--- src/rtl/lcd_time_writer_pkg.sv ---
// Shared definitions for the LCD time writer.
// Holds the FSM state and field-select encodings, the ASCII constants used
// to build characters, the number of LCD writes per transfer, counter widths
// and the snapshot clamp helper.
package lcd_time_writer_pkg;

    typedef enum logic [2:0] {
        StIdle  = 3'd0,
        StLoad  = 3'd1,
        StSetup = 3'd2,
        StEHigh = 3'd3,
        StGap   = 3'd4,
        StDone  = 3'd5
    } state_t;

    typedef enum logic [1:0] {
        FieldHour   = 2'd0,
        FieldMinute = 2'd1,
        FieldSecond = 2'd2
    } field_t;

    localparam logic [7:0] ASCII_ZERO  = 8'h30;
    localparam logic [7:0] ASCII_COLON = 8'h3A;

    // Address command plus "HH:MM:SS".
    localparam int unsigned NUM_WRITES = 9;

    // Cycle counter covers the 1..255 parameter range; index covers 0..8.
    localparam int unsigned CNT_W = 8;
    localparam int unsigned IDX_W = 4;

    function automatic logic [5:0] clamp59(input logic [5:0] v);
        return (v > 6'd59) ? 6'd59 : v;
    endfunction

endpackage

--- src/rtl/lcd_time_writer_if.sv ---
// Request/LCD bundle for the LCD time writer.
// Request side: start, hour, minute, second.
// LCD side: lcd_e, lcd_rs, lcd_rw, lcd_data; status: busy, done.
// master = requester/observer, slave = the writer itself.
interface lcd_time_writer_if;

    logic       start;
    logic [4:0] hour;
    logic [5:0] minute;
    logic [5:0] second;
    logic       lcd_e;
    logic       lcd_rs;
    logic       lcd_rw;
    logic [7:0] lcd_data;
    logic       busy;
    logic       done;

    modport master (
        output start, hour, minute, second,
        input  lcd_e, lcd_rs, lcd_rw, lcd_data, busy, done
    );

    modport slave (
        input  start, hour, minute, second,
        output lcd_e, lcd_rs, lcd_rw, lcd_data, busy, done
    );

endinterface

--- src/rtl/num_to_two_char.sv ---
// Converts a 0..63 binary value into two ASCII decimal digits.
// Ports: value (6-bit binary), tens_char / ones_char (ASCII digits).
// Purely combinational; uses a subtract chain instead of a divider.
module num_to_two_char
    import lcd_time_writer_pkg::*;
(
    input  logic [5:0] value,
    output logic [7:0] tens_char,
    output logic [7:0] ones_char
);

    logic [3:0] tens;
    logic [5:0] rem;

    always_comb begin
        tens = 4'd0;
        rem  = value;
        if (value >= 6'd60) begin
            tens = 4'd6;
            rem  = value - 6'd60;
        end else if (value >= 6'd50) begin
            tens = 4'd5;
            rem  = value - 6'd50;
        end else if (value >= 6'd40) begin
            tens = 4'd4;
            rem  = value - 6'd40;
        end else if (value >= 6'd30) begin
            tens = 4'd3;
            rem  = value - 6'd30;
        end else if (value >= 6'd20) begin
            tens = 4'd2;
            rem  = value - 6'd20;
        end else if (value >= 6'd10) begin
            tens = 4'd1;
            rem  = value - 6'd10;
        end
    end

    assign tens_char = ASCII_ZERO + {4'd0, tens};
    assign ones_char = ASCII_ZERO + {2'd0, rem};

endmodule

--- src/rtl/lcd_time_writer.sv ---
// Writes the current time to a character LCD as "HH:MM:SS".
// On start (in idle) the time is snapshotted (minute/second clamped to 59),
// then a DDRAM address command and eight characters are written, each as
// SETUP (1 cycle), E high (E_HIGH_CYCLES), E low gap (GAP_CYCLES).
// Ports: clk, rst_n (synchronous, active-low), bus (slave modport):
//   start/hour/minute/second in; lcd_e/lcd_rs/lcd_rw/lcd_data, busy, done out.
// All outputs are registered.
module lcd_time_writer
    import lcd_time_writer_pkg::*;
#(
    parameter int unsigned E_HIGH_CYCLES = 4,
    parameter int unsigned GAP_CYCLES    = 40,
    parameter logic [7:0]  ADDR_CMD      = 8'h80
) (
    input logic              clk,
    input logic              rst_n,
    lcd_time_writer_if.slave bus
);

    localparam logic [CNT_W-1:0] E_LAST   = CNT_W'(E_HIGH_CYCLES - 1);
    localparam logic [CNT_W-1:0] GAP_LAST = CNT_W'(GAP_CYCLES - 1);
    localparam logic [IDX_W-1:0] IDX_LAST = IDX_W'(NUM_WRITES - 1);

    state_t             state_q, state_d;
    logic [CNT_W-1:0]   cnt_q, cnt_d;
    logic [IDX_W-1:0]   idx_q, idx_d;
    logic [4:0]         hour_q, hour_d;
    logic [5:0]         minute_q, minute_d;
    logic [5:0]         second_q, second_d;
    logic [7:0]         data_q, data_d;
    logic               rs_q, rs_d;
    logic               e_q, e_d;
    logic               busy_q, busy_d;
    logic               done_q, done_d;

    field_t             fsel;
    logic [5:0]         conv_value;
    logic [7:0]         tens_char;
    logic [7:0]         ones_char;
    logic [7:0]         byte_sel;

    // Single shared converter; the field is chosen by the index about to be
    // presented, so the character is ready when SETUP is entered.
    always_comb begin
        fsel = FieldHour;
        case (idx_d)
            4'd4, 4'd5: fsel = FieldMinute;
            4'd7, 4'd8: fsel = FieldSecond;
            default:    fsel = FieldHour;
        endcase
    end

    always_comb begin
        conv_value = 6'd0;
        unique case (fsel)
            FieldHour:   conv_value = {1'b0, hour_q};
            FieldMinute: conv_value = minute_q;
            FieldSecond: conv_value = second_q;
            default:     conv_value = 6'd0;
        endcase
    end

    num_to_two_char u_conv (
        .value     (conv_value),
        .tens_char (tens_char),
        .ones_char (ones_char)
    );

    always_comb begin
        byte_sel = 8'h00;
        case (idx_d)
            4'd0:             byte_sel = ADDR_CMD;
            4'd1, 4'd4, 4'd7: byte_sel = tens_char;
            4'd2, 4'd5, 4'd8: byte_sel = ones_char;
            4'd3, 4'd6:       byte_sel = ASCII_COLON;
            default:          byte_sel = 8'h00;
        endcase
    end

    always_comb begin
        state_d  = state_q;
        cnt_d    = cnt_q;
        idx_d    = idx_q;
        hour_d   = hour_q;
        minute_d = minute_q;
        second_d = second_q;

        unique case (state_q)
            StIdle: begin
                if (bus.start) begin
                    state_d  = StLoad;
                    hour_d   = bus.hour;
                    minute_d = clamp59(bus.minute);
                    second_d = clamp59(bus.second);
                    idx_d    = '0;
                    cnt_d    = '0;
                end
            end
            StLoad: begin
                state_d = StSetup;
            end
            StSetup: begin
                state_d = StEHigh;
                cnt_d   = '0;
            end
            StEHigh: begin
                if (cnt_q == E_LAST) begin
                    state_d = StGap;
                    cnt_d   = '0;
                end else begin
                    cnt_d = cnt_q + CNT_W'(1);
                end
            end
            StGap: begin
                if (cnt_q == GAP_LAST) begin
                    cnt_d = '0;
                    if (idx_q == IDX_LAST) begin
                        state_d = StDone;
                    end else begin
                        idx_d   = idx_q + IDX_W'(1);
                        state_d = StSetup;
                    end
                end else begin
                    cnt_d = cnt_q + CNT_W'(1);
                end
            end
            StDone: begin
                state_d = StIdle;
            end
            default: begin
                state_d = StIdle;
            end
        endcase

        // Outputs are registered from the next state so they line up with it.
        e_d    = (state_d == StEHigh);
        busy_d = (state_d != StIdle);
        done_d = (state_d == StDone);

        // SETUP lasts one cycle, so entering it is the only load point;
        // data and RS then hold through E high, the gap and idle.
        data_d = data_q;
        rs_d   = rs_q;
        if (state_d == StSetup) begin
            data_d = byte_sel;
            rs_d   = (idx_d != '0);
        end
    end

    always_ff @(posedge clk) begin
        if (!rst_n) begin
            state_q  <= StIdle;
            cnt_q    <= '0;
            idx_q    <= '0;
            hour_q   <= '0;
            minute_q <= '0;
            second_q <= '0;
            data_q   <= '0;
            rs_q     <= 1'b0;
            e_q      <= 1'b0;
            busy_q   <= 1'b0;
            done_q   <= 1'b0;
        end else begin
            state_q  <= state_d;
            cnt_q    <= cnt_d;
            idx_q    <= idx_d;
            hour_q   <= hour_d;
            minute_q <= minute_d;
            second_q <= second_d;
            data_q   <= data_d;
            rs_q     <= rs_d;
            e_q      <= e_d;
            busy_q   <= busy_d;
            done_q   <= done_d;
        end
    end

    assign bus.lcd_e    = e_q;
    assign bus.lcd_rs   = rs_q;
    assign bus.lcd_rw   = 1'b0;
    assign bus.lcd_data = data_q;
    assign bus.busy     = busy_q;
    assign bus.done     = done_q;

endmodule

--- src/flat_wrapper.sv ---
// flat-port wrapper written by rule: the top's interface ports become plain ports
module lcd_time_writer_flat import lcd_time_writer_pkg::*;
#(
    parameter int unsigned E_HIGH_CYCLES = 4,
    parameter int unsigned GAP_CYCLES    = 40,
    parameter logic [7:0]  ADDR_CMD      = 8'h80
)
  (clk, rst_n, bus_start, bus_hour, bus_minute, bus_second, bus_lcd_e, bus_lcd_rs, bus_lcd_rw, bus_lcd_data, bus_busy, bus_done);
  lcd_time_writer_if bus_i ();
  input logic clk;
  input logic rst_n;
  input wire logic [$bits(bus_i.start)-1:0] bus_start;
  input wire logic [$bits(bus_i.hour)-1:0] bus_hour;
  input wire logic [$bits(bus_i.minute)-1:0] bus_minute;
  input wire logic [$bits(bus_i.second)-1:0] bus_second;
  output wire logic [$bits(bus_i.lcd_e)-1:0] bus_lcd_e;
  output wire logic [$bits(bus_i.lcd_rs)-1:0] bus_lcd_rs;
  output wire logic [$bits(bus_i.lcd_rw)-1:0] bus_lcd_rw;
  output wire logic [$bits(bus_i.lcd_data)-1:0] bus_lcd_data;
  output wire logic [$bits(bus_i.busy)-1:0] bus_busy;
  output wire logic [$bits(bus_i.done)-1:0] bus_done;
  assign bus_i.start = bus_start;
  assign bus_i.hour = bus_hour;
  assign bus_i.minute = bus_minute;
  assign bus_i.second = bus_second;
  assign bus_lcd_e = bus_i.lcd_e;
  assign bus_lcd_rs = bus_i.lcd_rs;
  assign bus_lcd_rw = bus_i.lcd_rw;
  assign bus_lcd_data = bus_i.lcd_data;
  assign bus_busy = bus_i.busy;
  assign bus_done = bus_i.done;
  lcd_time_writer #(.E_HIGH_CYCLES(E_HIGH_CYCLES), .GAP_CYCLES(GAP_CYCLES), .ADDR_CMD(ADDR_CMD)) u_core (.clk(clk), .rst_n(rst_n), .bus(bus_i));
endmodule
--- config.mk ---
export PLATFORM = asap7
export DESIGN_NAME = lcd_time_writer_flat
export DESIGN_NICKNAME = d
export VERILOG_FILES = /design/src/rtl/lcd_time_writer_pkg.sv /design/src/rtl/lcd_time_writer_if.sv /design/src/rtl/num_to_two_char.sv /design/src/rtl/lcd_time_writer.sv /design/src/flat_wrapper.sv
export SDC_FILE = /design/constraint.sdc
export NUM_CORES = 1
export LEC_CHECK = 0
export BUFFER_PORTS_ARGS = -buffer_cell BUFx2_ASAP7_75t_R
export CAP_MARGIN = 10
export CORE_ASPECT_RATIO = 1.75
export CORE_MARGIN = 2
export CORE_UTILIZATION = 53
export CORNER = WC
export DETAILED_ROUTE_END_ITERATION = 8
export PLACE_DENSITY_LB_ADDON = 0.15
export SLEW_MARGIN = 20
export SYNTH_ARGS = -nofsm -noshare
export SYNTH_HDL_FRONTEND = slang
export SYNTH_HIERARCHICAL = 1
export SYNTH_MINIMUM_KEEP_SIZE = 0
export SYNTH_SLANG_ARGS = --single-unit
--- constraint.sdc ---
# times in ps, capacitances in fF
create_clock -name clk -period 995 [get_ports clk]
set_clock_uncertainty 15 [all_clocks]
set_input_delay 49.75 -clock clk [delete_from_list [all_inputs] [get_ports clk]]
set_output_delay 49.75 -clock clk [all_outputs]
set_load 1 [all_outputs]
Yosys cells after proc, flatten, opt, wreduce, memory -nomap -nowiden
Cells that the tools add are included.
{"block": "totals", "register_bits": 44, "input_bits": 20, "output_inout_bits": 13, "word_cells": 93}
{"block": "classes", "n_addsub": 10, "magnitude_cmp": 8, "n_eq_ne": 21, "muxes": 30, "reduce_logical": 13}
{"op": "one-hot mux 8 bit (4 select lines)", "n": 2}
{"op": "two-way mux 6 bit", "n": 8}
{"op": "two-way mux 8 bit", "n": 3}
{"op": "two-way mux 3 bit", "n": 7}
{"op": "greater-or-equal comparator 6 bit (second input constant)", "n": 3}
{"op": "one-hot mux 6 bit (3 select lines)", "n": 1}
{"op": "subtractor 6 bit (second input constant)", "n": 3}
{"op": "== test 4 x 3 -> 1 bit (second input constant)", "n": 4}
{"op": "one-hot mux 3 bit (5 select lines)", "n": 1}
{"op": "== test 3 x 2 -> 1 bit (second input constant)", "n": 4}
{"op": "greater-or-equal comparator 6 x 5 -> 1 bit (second input constant)", "n": 2}
{"op": "> comparator 6 bit (second input constant)", "n": 2}
{"op": "two-way mux 4 bit", "n": 3}
{"op": "subtractor 6 x 5 -> 6 bit (second input constant)", "n": 2}
{"op": "adder 8 x 1 -> 8 bit (second input constant)", "n": 1}
{"op": "== test 4 x 2 -> 1 bit (second input constant)", "n": 2}
{"op": "== test 4 bit (second input constant)", "n": 2}
{"op": "== test 8 x 2 -> 1 bit (second input constant)", "n": 1}
{"op": "== test 8 x 6 -> 1 bit (second input constant)", "n": 1}
{"op": "one-hot mux 4 bit (2 select lines)", "n": 1}
{"op": "nonzero test 4 bit", "n": 2}
{"op": "adder 6 x 4 -> 7 bit (first input constant)", "n": 1}
{"op": "adder 6 x 6 -> 7 bit (first input constant)", "n": 1}
{"op": "== test 3 bit (second input constant)", "n": 2}
{"op": "18 further kinds", "n": 23}

Longest topological paths before layout
Gate-level depths: netlist (run 1).
{"block": "logic_depth", "word_depth": 18, "ltp_mapped": 18, "depth_no_buf": 14}

Hierarchy
Netlist (run 1), hierarchy kept.
{"mod": "lcd_time_writer", "instances": 1, "cells_per_inst": 326, "area_each_um2": 40.839, "seq_area_each_um2": 12.830}
{"mod": "num_to_two_char", "instances": 1, "cells_per_inst": 59, "area_each_um2": 5.745, "seq_area_each_um2": 0.000}

Worst setup path before layout (run 1)
Ideal clock, no wire load.
{"block": "synth_timing", "kind": "register -> register", "start": "reg u_core.state_q[1]", "end": "reg u_core.data_q[1], in the netlist u_core/bus.lcd_data[1]", "setup_ps": 28.9, "t_arrival_ps": 788.7, "required_ps": 951.1, "setup_slack_ps": 162.4, "path_stages_with_launch": 18, "path_buffers": 3, "synth_period_minus_slack_ps": 832.6, "path_cell_list": "DFFHQNx1 > NAND2x2 > OR3x1 > BUFx3 > OA211x2 > AO21x1 > AND4x1 > BUFx6f > AO21x2 > AO221x2 > BUFx3 > INVx1 > AND3x1 > AO32x1 > AO221x1 > AND3x1 > AO22x1 > OA31x2"}
{"block": "synth_via", "elab_chain_len": 16, "word_cells_on_any_way": 57, "cone_classes": "add/sub (8); order compare (6); eq/ne (15); mux (20); reduce/logical (8)"}
{"element": "from (decl)", "line_no": "lcd_time_writer.sv:24", "source": "state_t state_q, state_d;"}
{"element": "from (signal assigned)", "line_no": "lcd_time_writer.sv:152", "source": "state_q <= StIdle;"}
{"element": "from (signal assigned)", "line_no": "lcd_time_writer.sv:164", "source": "state_q <= state_d;"}
{"element": "== test 3 bit / zero test 3 bit (equally long branches)", "line_no": "lcd_time_writer.sv:88", "source": "unique case (state_q)"}
{"element": "one-hot mux 4 bit (2 select lines) (*)", "line_no": "lcd_time_writer.sv:88"}
{"element": "== test 4 x 3 -> 1 bit / == test 4 bit (equally long branches)", "line_no": "lcd_time_writer.sv:46", "source": "case (idx_d)"}
{"element": "OR reduction 2 bit", "line_no": "lcd_time_writer.sv:46"}
{"element": "one-hot mux 2 bit (2 select lines) (*)", "line_no": "lcd_time_writer.sv:46"}
{"element": "== test 2 bit (tied with other cells)", "line_no": "lcd_time_writer.sv:55", "source": "unique case (fsel)"}
{"element": "one-hot mux 6 bit (3 select lines) (*)", "line_no": "lcd_time_writer.sv:55"}
{"element": "via u_core.conv_value[1]", "line_no": "lcd_time_writer.sv:37", "source": "logic [5:0] conv_value;"}
{"element": "[2 not listed]"}
{"element": "two-way mux 6 bit", "line_no": "num_to_two_char.sv:30", "source": "end else if (value >= 6'd20) begin"}
{"element": "two-way mux 6 bit", "line_no": "num_to_two_char.sv:27", "source": "end else if (value >= 6'd30) begin"}
{"element": "two-way mux 6 bit", "line_no": "num_to_two_char.sv:24", "source": "end else if (value >= 6'd40) begin"}
{"element": "two-way mux 6 bit", "line_no": "num_to_two_char.sv:21", "source": "end else if (value >= 6'd50) begin"}
{"element": "two-way mux 6 bit (*)", "line_no": "num_to_two_char.sv:18", "source": "if (value >= 6'd60) begin"}
{"element": "adder 6 x 6 -> 7 bit (*)", "line_no": "num_to_two_char.sv:40", "source": "assign ones_char = ASCII_ZERO + {2'd0, rem};"}
{"element": "via u_core.ones_char[1]", "line_no": "lcd_time_writer.sv:39", "source": "logic [7:0] ones_char;"}
{"element": "one-hot mux 8 bit (4 select lines) (*)", "line_no": "lcd_time_writer.sv:71", "source": "case (idx_d)"}
{"element": "to (signal assigned)", "line_no": "lcd_time_writer.sv:170", "source": "data_q <= data_d;"}
{"element": "to (decl)", "line_no": "lcd_time_writer.sv:30", "source": "logic [7:0] data_q, data_d;"}
The timed path passes the listed nets; every way through them passes the cells marked *.
A chain may end at the register's enable or synchronous reset.

Worst setup path after layout (run 1)
{"block": "layout_timing", "start": "reg u_core.cnt_q[3]", "end": "reg u_core.data_q[1], in the netlist u_core/bus.lcd_data[1]"}
{"block": "layout_via", "elab_chain_len": 17, "word_cells_on_any_way": 54, "cone_classes": "add/sub (8); order compare (6); eq/ne (13); mux (20); reduce/logical (7)"}
{"element": "from (decl)", "line_no": "lcd_time_writer.sv:25", "source": "logic [CNT_W-1:0] cnt_q, cnt_d;"}
{"element": "from (signal assigned)", "line_no": "lcd_time_writer.sv:165", "source": "cnt_q <= cnt_d;"}
{"element": "== test 8 x 6 -> 1 bit (*)", "line_no": "lcd_time_writer.sv:115", "source": "if (cnt_q == GAP_LAST) begin"}
{"element": "two-way mux 4 bit (*)", "line_no": "lcd_time_writer.sv:115"}
{"element": "one-hot mux 4 bit (2 select lines) (*)", "line_no": "lcd_time_writer.sv:88"}
{"element": "== test 4 x 3 -> 1 bit / == test 4 bit (equally long branches)", "line_no": "lcd_time_writer.sv:46"}
{"element": "OR reduction 2 bit", "line_no": "lcd_time_writer.sv:46"}
{"element": "one-hot mux 2 bit (2 select lines) (*)", "line_no": "lcd_time_writer.sv:46"}
{"element": "== test 2 bit (tied with other cells)", "line_no": "lcd_time_writer.sv:55"}
{"element": "one-hot mux 6 bit (3 select lines) (*)", "line_no": "lcd_time_writer.sv:55"}
{"element": "via u_core.conv_value[2]", "line_no": "lcd_time_writer.sv:37"}
{"element": "[2 not listed]"}
{"element": "two-way mux 6 bit", "line_no": "num_to_two_char.sv:30"}
{"element": "two-way mux 6 bit", "line_no": "num_to_two_char.sv:27"}
{"element": "two-way mux 6 bit", "line_no": "num_to_two_char.sv:24"}
{"element": "two-way mux 6 bit", "line_no": "num_to_two_char.sv:21"}
{"element": "two-way mux 6 bit (*)", "line_no": "num_to_two_char.sv:18"}
{"element": "adder 6 x 6 -> 7 bit (*)", "line_no": "num_to_two_char.sv:40"}
{"element": "via u_core.ones_char[1]", "line_no": "lcd_time_writer.sv:39"}
{"element": "one-hot mux 8 bit (4 select lines) (*)", "line_no": "lcd_time_writer.sv:71"}
Marks and branches as above.

==> results of run 1 <==
final cells by class:
cell class,count,area (um2)
fill,493,35.6
multi-input combinational,242,27.1
sequential,44,12.8
timing repair buffer,50,3.65
tap,90,2.62
inverter,48,2.25
clock buffer,6,0.627
tie,10,0.437
clock inverter,2,0.175
registers in the layout, indices dropped and copies added (netlist names), 3 cells and up:
signal and flops:
u_core/bus.lcd_data 8, u_core/idx_q 4, u_core/second_q 6, u_core/cnt_q 8
u_core/hour_q 5, u_core/minute_q 6, u_core/state_q 3
worst max path at each step:
| stage | startpoint | to | slack [ps] | depth (start not counted) |
|---|---|---|---|---|
| final | u_core/cnt_q[3] | u_core/bus.lcd_data[1] | 106 | 14 |
| after CTS | u_core/cnt_q[3] | u_core/bus.lcd_data[1] | 110 | 14 |
| after global routing | u_core/cnt_q[3] | u_core/bus.lcd_data[1] | 72 | 14 |
| after floorplan | u_core/state_q[1] | u_core/bus.lcd_data[1] | 162 | 17 |
| after global placement | u_core/cnt_q[3] | u_core/bus.lcd_data[1] | 122 | 14 |
| after detailed placement | u_core/cnt_q[3] | u_core/bus.lcd_data[1] | 111 | 14 |
what timing repair did:
| action | 4_1_cts | 5_1_grt |
|---|---|---|
| setup buffers | 0 | 0 |
| resized for setup | 0 | 0 |
| hold buffers | 15 | 1 |
| endpoints found under the hold margin | 15 | 1 |
| setup endpoints to repair | 0 | 0 |
metrics by stage:
stage               setup slack (ps)   util
global route                    72.1  0.583
CTS                              110  0.582
global placement                 122  0.560
finish                           106  0.583
floorplan                        162      -
detailed placement               111  0.560
cell families after synthesis:
family | after synthesis | share of synthesized area
buffers and inverters | 96 | 0.139
AO/OA/AOI/OAI | 112 | 0.303
AND/OR/NAND/NOR | 122 | 0.253
flip-flops | 44 | 0.275
XOR/XNOR | 6 | 0.0207
adder cells (fa/ha/maj) | 2 | 0.00563
other | 3 | 0.00282
cells in the mapped netlist, types with 2 or more instances:
cell type | n | area (um2)
AOI211x1 | 3 | 0.525
TIELOx1 | 2 | 0.0875
DFFHQNx1 | 44 | 12.8
BUFx3 | 5 | 0.437
BUFx6f | 5 | 0.729
OR2x2 | 17 | 1.49
OA31x2 | 13 | 2.84
OAI22x1 | 2 | 0.292
OA211x2 | 19 | 2.22
AND4x2 | 4 | 0.467
INVx1 | 46 | 2.01
OR4x1 | 2 | 0.204
AO22x1 | 6 | 0.787
AND3x1 | 28 | 2.45
NAND2x2 | 2 | 0.292
MAJx2 | 2 | 0.262
AND4x1 | 9 | 0.919
AOI21x1 | 5 | 0.583
AO221x2 | 5 | 0.802
NOR2x1 | 13 | 1.14
OR3x1 | 8 | 0.700
BUFx2 | 34 | 2.48
NAND2x1 | 9 | 0.787
XOR2x2 | 2 | 0.321
AND2x2 | 19 | 1.66
OAI21x1 | 3 | 0.350
BUFx4f | 2 | 0.233
OA21x2 | 26 | 2.65
NAND3x1 | 3 | 0.481
AO21x1 | 21 | 1.84
XNOR2x2 | 4 | 0.642
NOR2x2 | 2 | 0.292
AO221x1 | 5 | 0.729
power by group:
group	internal (mW)	leakage (nW)	switching (mW)
registers	0.0452	118	0.00159
clock network	0.00941	13.0	0.0142
logic	0.0136	478	0.0114
cell usage in the layout (no fill, tap or decap), drive strengths merged, types with 11 or more instances in the layout:
cell type   n
INV        50
AND3       29
OA211      19
OA21       26
OR2        17
AO21       22
DFFHQN     44
AND4       13
BUF        56
NAND2      11
OA31       13
NOR2       15
AND2       19
worst reg2reg max path: stages, from the launching register on:
cell	delay (ps)
DFFHQNx1	100
AND4x1	93
NAND3x1	58
OR2x2	56
NAND3x1	69
AND3x2	63
AOI211x1	48
AO221x2	100
INVx1	39
AND2x2	44
XNOR2x2	35
AO221x1	39
AND3x1	36
AO22x1	37
OA31x2	39
per-layer routing:
metal  vias up  wire, um
M2        1721       285
M7           -         0
M5           0        39
M3         134       484
M1        1340         -
M4          35        35
M6           0         0
==> metrics, run 1 <==
outcome=finished, final reports clean; Clock Latency Late Sink=85 ps; DR vias/cell=6.57; core area=85.3 um2; slowest stage delay, CP=100 ps; area grow syn2layout=6.73%; worst r2r src=u_core/cnt_q[3]; CP delay by family, top=simple AND/OR/NAND/NOR gates; M2 Usage GRT=0.0929; Worst path most repeated cell=NAND3x1; Max Fclk=1.12 GHz; placed cells=468; Critical R2R Capture=u_core/bus.lcd_data[1]; Ys Warns=34; hold depth=4; Final Hold Vio Count=0; die area=182 um2; antenna cells=0; worst hold start=bus_minute[2]; Post-Syn Area=46.6 um2; drt pass-1 iters=3; CP Max Fanout=13; GRT Residual Overflow=0; Final nets=421; Starting DRT DRC Count=81; hold path endpoint=u_core/minute_q[2]; Syn Area/Cell=0.121 um2; r2r setup slk=106 ps; Pleak=609 nW; total CTS buffers=5; crit path capture type=flip-flop; TNS Setup=0 ps; DR WL/cell=1.72 um; routing usage on M4=0.0132; worst hold slack=4.88 ps; r2r worst-path depth=14; Vias=3230; Data arrival, critical path=940 ps; Worst setup SP type=flip-flop; Post-Layout Cell Count=492; maximum VDD drop=0.589 mV; Clock Pin Slew Worst Setup and Hold Paths=40 ps; Slew Viols, Final=0; final period utilization=0.894; worst-margin pin slew=192 ps; critical path required time=1046 ps; RSZ-0062 raised after global routing=no; drt total wl=844 um; die width=11.1 um; Die Height=16.4 um; FP Rows=45; global-route wire length before repair=1.35 mm; sequential-to-total area share from yosys stat=0.275; class of the worst hold path=in -> reg; Total GRT Usage=0.0562; CTS tree=built; share of layout cells above drive strength 1=0.448; WS Path Type=reg -> reg; total power=0.0959 mW; # DRC=0; Async SR Flop Fraction=0; Cell Chain, Critical Path=AND4x1 -> NAND3x1 -> OR2x2 -> NAND3x1 -> AND3x2 -> AOI211x1 -> AO221x2 -> INVx1 -> AND2x2 -> XNOR2x2 -> AO221x1 -> AND3x1 -> AO22x1 -> OA31x2; Clock Tree Root=BUFx4; Synth cell types=48; Worst Path Buf+Inv=1; max_slew headroom=0.399; # IOs=33; Final min period=889 ps; CP max stage cell=AO221x2; initial core utilization=0.546; FF+latch count, synth=44; largest net degree at the start of global routing=41; H-tree Lvls=2; synthesized instance count=385; Setup Viol. Count Final=0; IO buf count=31; Pwr per Cell Area=1930 nW/um2; dpl hpwl=667 um; number of global-route vias before repair=3074; GR Layer Usage M3=0.138; Top FF cell, synth=DFFHQNx1; MaxCap Viol Count=0; final instance area=49.7 um2; grt peak-use layer=M3; Placed Area=47.7 um2; gpl congestion=0.571; clock sink count=44; clock tree buffer depth=2; post-route ant nets=0
Power figures use the tool's default switching activity.
==> inputs of run 2 (changes only) <==
- clock period: 995 -> 890 ps (I/O delays scaled with it)
==> metrics, run 2 (synthesis gave the netlist of run 1 again) <==
antenna cells=0; Final min period=854 ps; global-route wire length before repair=1.45 mm; Clock Latency Late Sink=85 ps; post-route ant nets=0; number of global-route vias before repair=3235; Final nets=431; drt total wl=872 um; most frequent cells in the layout=BUFx2, INVx1, DFFHQNx1; WS Path Type=reg -> reg; total CTS buffers=5; Worst setup SP type=flip-flop; GRT Residual Overflow=0; hold_buf cts=18; core area=85.3 um2; # DRC=0; Pwr per Cell Area=2430 nW/um2; Pleak=638 nW; FP Rows=45; max_slew headroom=0.367; hold path endpoint=u_core/hour_q[2]; fin util=0.599; MaxCap Viol Count=0; initial core utilization=0.546; Slew Viols, Final=0; largest net degree at the start of global routing=41; outcome=finished, final reports clean; CTS resizes=0; Die Height=16.4 um; H-tree Lvls=2; IO buf count=31; dpl hpwl=677 um; total power=0.124 mW; critical path required time=941 ps; Clock Tree Root=BUFx4; area grow syn2layout=9.77%; Setup WS pre-CTS=42.1 ps; Vias=3349; share of layout cells above drive strength 1=0.461; r2r worst-path depth=15; TNS Setup=0 ps; drt pass-1 iters=4; worst-margin pin slew=203 ps; DR WL/cell=1.74 um; maximum VDD drop=1.01 mV; Critical R2R Capture=u_core/bus.lcd_data[1]; r2r setup slk=36 ps; die area=182 um2; clock sink count=44; gpl congestion=0.556; final period utilization=0.960; Data arrival, critical path=905 ps; crit path capture type=flip-flop; PnR worst setup slack=35.8 ps; Max Fclk=1.17 GHz; DR vias/cell=6.67; die width=11.1 um; Total GRT Usage=0.0598; class of the worst hold path=in -> reg; Clock Pin Slew Worst Setup and Hold Paths=44 ps; CTS tree=built; Starting DRT DRC Count=106; Placed Area=48.3 um2; Final Hold Vio Count=0; CP Max Fanout=13; setup repair bufs after CTS=0; worst r2r src=u_core/cnt_q[3]; clock tree buffer depth=2; most common cell after layout, fill and taps aside=BUFx2; Setup Viol. Count Final=0; hold depth=3; final instance area=51.1 um2; # IOs=33; RSZ-0062 raised after global routing=no; worst hold start=bus_hour[2]
## run 2: cell count changes in the layout (fill, tap and decap cells not counted)
cell / delta
BUFx2: +10
BUFx24: +2
BUFx4f: -1
INVx3: -1
## run 2: cell type report
cell class / count / area, um2
clock buffer: 7 / 1.39
tie: 10 / 0.437
tap: 90 / 2.62
clock inverter: 1 / 0.102
timing repair buffer: 60 / 4.37
inverter: 48 / 2.25
fill: 472 / 34.2
multi-input combinational: 242 / 27.1
sequential: 44 / 12.8
## run 2: metrics by stage
step | hold WS (ps) | instances
finish | 13.6 | 502
global route | 10.2 | 502
CTS | 0.873 | 501
detailed placement | 72.8 | 475
global placement | 72.3 | 475
floorplan | 46.6 | 392
## run 2: layer usage
| layer | wire length [um] | share of wire | vias up | GRT usage |
|---|---|---|---|---|
| M4 | 37 | 0.042 | 32 | 0.0139 |
| M3 | 498 | 0.57 | 123 | 0.143 |
| M5 | 41 | 0.047 | 0 | 0.0250 |
| M2 | 294 | 0.34 | 1834 | 0.104 |
| M7 | 0 | 0 | - | 0 |
| M1 | - | - | 1360 | - |
| M6 | 0 | 0 | 0 | 0 |
## run 2: how the worst max path moves through the flow
stage / from / to / slack (ps)
floorplan: u_core/state_q[1] / u_core/bus.lcd_data[1] / 57
global placement: u_core/cnt_q[3] / u_core/bus.lcd_data[1] / 56
detailed placement: u_core/cnt_q[3] / u_core/bus.lcd_data[1] / 42
CTS: u_core/cnt_q[3] / u_core/bus.lcd_data[1] / 38
global route: u_core/cnt_q[3] / u_core/bus.lcd_data[1] / 5
finish: u_core/cnt_q[3] / u_core/bus.lcd_data[1] / 36
## run 2: report_power, final
part,total (mW),switching [mW],internal (mW)
Sequential,0.0520,0.00140,0.0505
Combinational,0.0293,0.0133,0.0155
Clock,0.0430,0.0168,0.0262
Total,0.124,0.0315,0.0922
## run 2: worst max-delay path, cell delays in order (launching register included)
cell      delay (ps)
DFFHQNx1         101
AND4x1            71
BUFx2             49
INVx1             16
OR4x1             65
AOI21x1           46
AND4x1            69
AOI211x1          35
AO221x2           97
INVx1             41
AND2x2            43
XNOR2x2           34
AO221x1           39
AND3x1            36
AO22x1            37
OA31x2            39
==> inputs of run 3 (changes only) <==
- ABC_AREA: default -> 1
==> metrics, run 3 <==
total power=0.130 mW; largest net degree at the start of global routing=22; most frequent cells in the layout=BUFx2, INVx1, DFFHQNx1; M2 wire length=295 um; Async SR Flop Fraction=0; MaxCap Viol Count=0; Setup crit start=u_core/state_q[0]; drt pass-1 iters=3; Post-Layout Cell Count=532; Top FF cell, synth=DFFHQNx1; Total GRT Usage=0.0596; IO buf count=31; Vias=3120; GRT Residual Overflow=0; M3 WL=487 um; core area=85.3 um2; DR WL/cell=1.59 um; class of the worst hold path=in -> reg; CP Max Fanout=8; area grow syn2layout=11.8%; Clock Latency Late Sink=85 ps; CTS resizes=0; H-tree Lvls=2; post-route ant nets=0; most common cell after layout, fill and taps aside=BUFx2; initial core utilization=0.545; Clock Tree Root=BUFx4; area of the multi-input gates=27.9 um2; TNS Setup=0 ps; Slew Viols, Final=0; number of global-route vias before repair=3155; worst-margin pin slew=194 ps; Placed Area=49.5 um2; critical path required time=939 ps; Setup Viol. Count Final=0; total CTS buffers=5; simple-gate share of the synthesized area=0.323; maximum VDD drop=0.689 mV; antenna cells=0; drt total wl=848 um; Register Area=12.8 um2; Ys Warns=34; crit path capture type=flip-flop; die width=11.1 um; cell with the most instances after synthesis=INVx1; Final nets=461; Post-Syn Area=46.5 um2; Die Height=16.4 um; FF+latch count, synth=44; Pleak=634 nW; commonest cells in the synthesized netlist=INVx1, DFFHQNx1, NAND2x1, NOR2x1, AOI21x1; Data arrival, critical path=889 ps; RSZ-0062 raised after global routing=no; clock sink count=44; synth top area cells=DFFHQNx1, AOI21x1, NAND2x1, NOR2x1, OAI21x1; WS Path Type=reg -> reg; final period utilization=0.944; CTS tree=built; Worst setup SP type=flip-flop; Fillers=503; Syn Area/Cell=0.116 um2; dpl hpwl=693 um; Starting DRT DRC Count=49; adder-cell share of the synthesized area=0; DR vias/cell=5.86; xor and xnor area share after synthesis=0.0107; top sig layer=M5; compound-cell area share of the yosys netlist=0.266; Synth cell types=36; share of layout cells above drive strength 1=0.308; area leader, netlist=DFFHQNx1; placed cells=504; synthesized instance count=400; largest family of logic cells by synthesized area=simple AND/OR/NAND/NOR gates; post-synth top area share=0.276; setup repair bufs after CTS=0; gpl congestion=0.609; global-route wire length before repair=1.43 mm; # DRC=0; Final min period=840 ps; max_slew headroom=0.395; FP Rows=45; sequential-to-total area share from yosys stat=0.276; outcome=finished, final reports clean; Pwr per Cell Area=2490 nW/um2; WL M4=30 um; Clock Pin Slew Worst Setup and Hold Paths=42 ps; # IOs=33; die area=182 um2; worst r2r src=u_core/state_q[0]; Final Hold Vio Count=0; worst hold start=bus_minute[5]; final instance area=52.0 um2; clock tree buffer depth=2; Max Fclk=1.19 GHz; fin util=0.610
## run 3: final cells by class
type	count	area share
inverter	66	0.0600
tie	10	0.00841
timing repair buffer	56	0.0785
sequential	44	0.247
tap	90	0.0505
multi-input combinational	258	0.536
clock buffer	7	0.0177
clock inverter	1	0.00196
## run 3: worst max-delay path: stages (launching register included)
cell      delay [ps]
DFFHQNx1         120
NAND2x2           47
NOR2x2            42
INVx4             35
NOR2x1            34
NAND3x1           33
NAND2x2           25
INVx2             21
NOR2x2            33
NAND2x2           43
INVx2             18
OR2x2             50
OAI21x1           70
NOR2x2            47
NAND2x2           27
NAND2x2           17
INVx2             14
OAI21x1           20
NOR2x2            24
XOR2x1            37
OAI21x1           24
AOI21x1           18
## run 3: metrics by stage
step | hold slack [ps] | worst slack [ps]
global placement | 70.7 | 60.2
detailed placement | 71.1 | 53.5
global route | 0.300 | 18.0
CTS | 0.316 | 48.4
finish | 3.34 | 49.9
floorplan | 42.9 | 113
## run 3: layer usage
layer / track usage / vias up
M2: 0.106 / 1683
M4: 0.0146 / 23
M3: 0.141 / 84
M5: 0.0232 / 0
M6: 0 / 0
M1: - / 1330
M7: 0 / -
## run 3: report_power, final
group | internal [mW] | total [mW] | switching [mW]
clock | 0.0159 | 0.0321 | 0.0162
combinational | 0.0173 | 0.0394 | 0.0216
sequential | 0.0544 | 0.0582 | 0.00369
## run 3: cell families (layout without fill, tap and decap cells)
kind of cell | Yosys count | in the layout
and+or+nand+nor | 147 | 147
xor gates and xnor gates | 3 | 3
other | 3 | 10
DFF | 44 | 44
AOI/OAI and AO/OA | 108 | 108
buffers and inverters | 95 | 130
## run 3: final timing paths
| check | to | cells after the start | slack [ps] |
|---|---|---|---|
| max | u_core/bus.lcd_data[1] | 21 | 50 |
| min | u_core/minute_q[5] | 3 | 3 |
| max reg2reg | u_core/bus.lcd_data[1] | 21 | 50 |
| min reg2reg | u_core/cnt_q[7] | 1 | 75 |
## run 3: timing repair
| action | 4_1_cts | 5_1_grt |
|---|---|---|
| endpoints found under the setup margin | 0 | 0 |
| endpoints found under the hold margin | 16 | 2 |
| hold buffers | 18 | 2 |
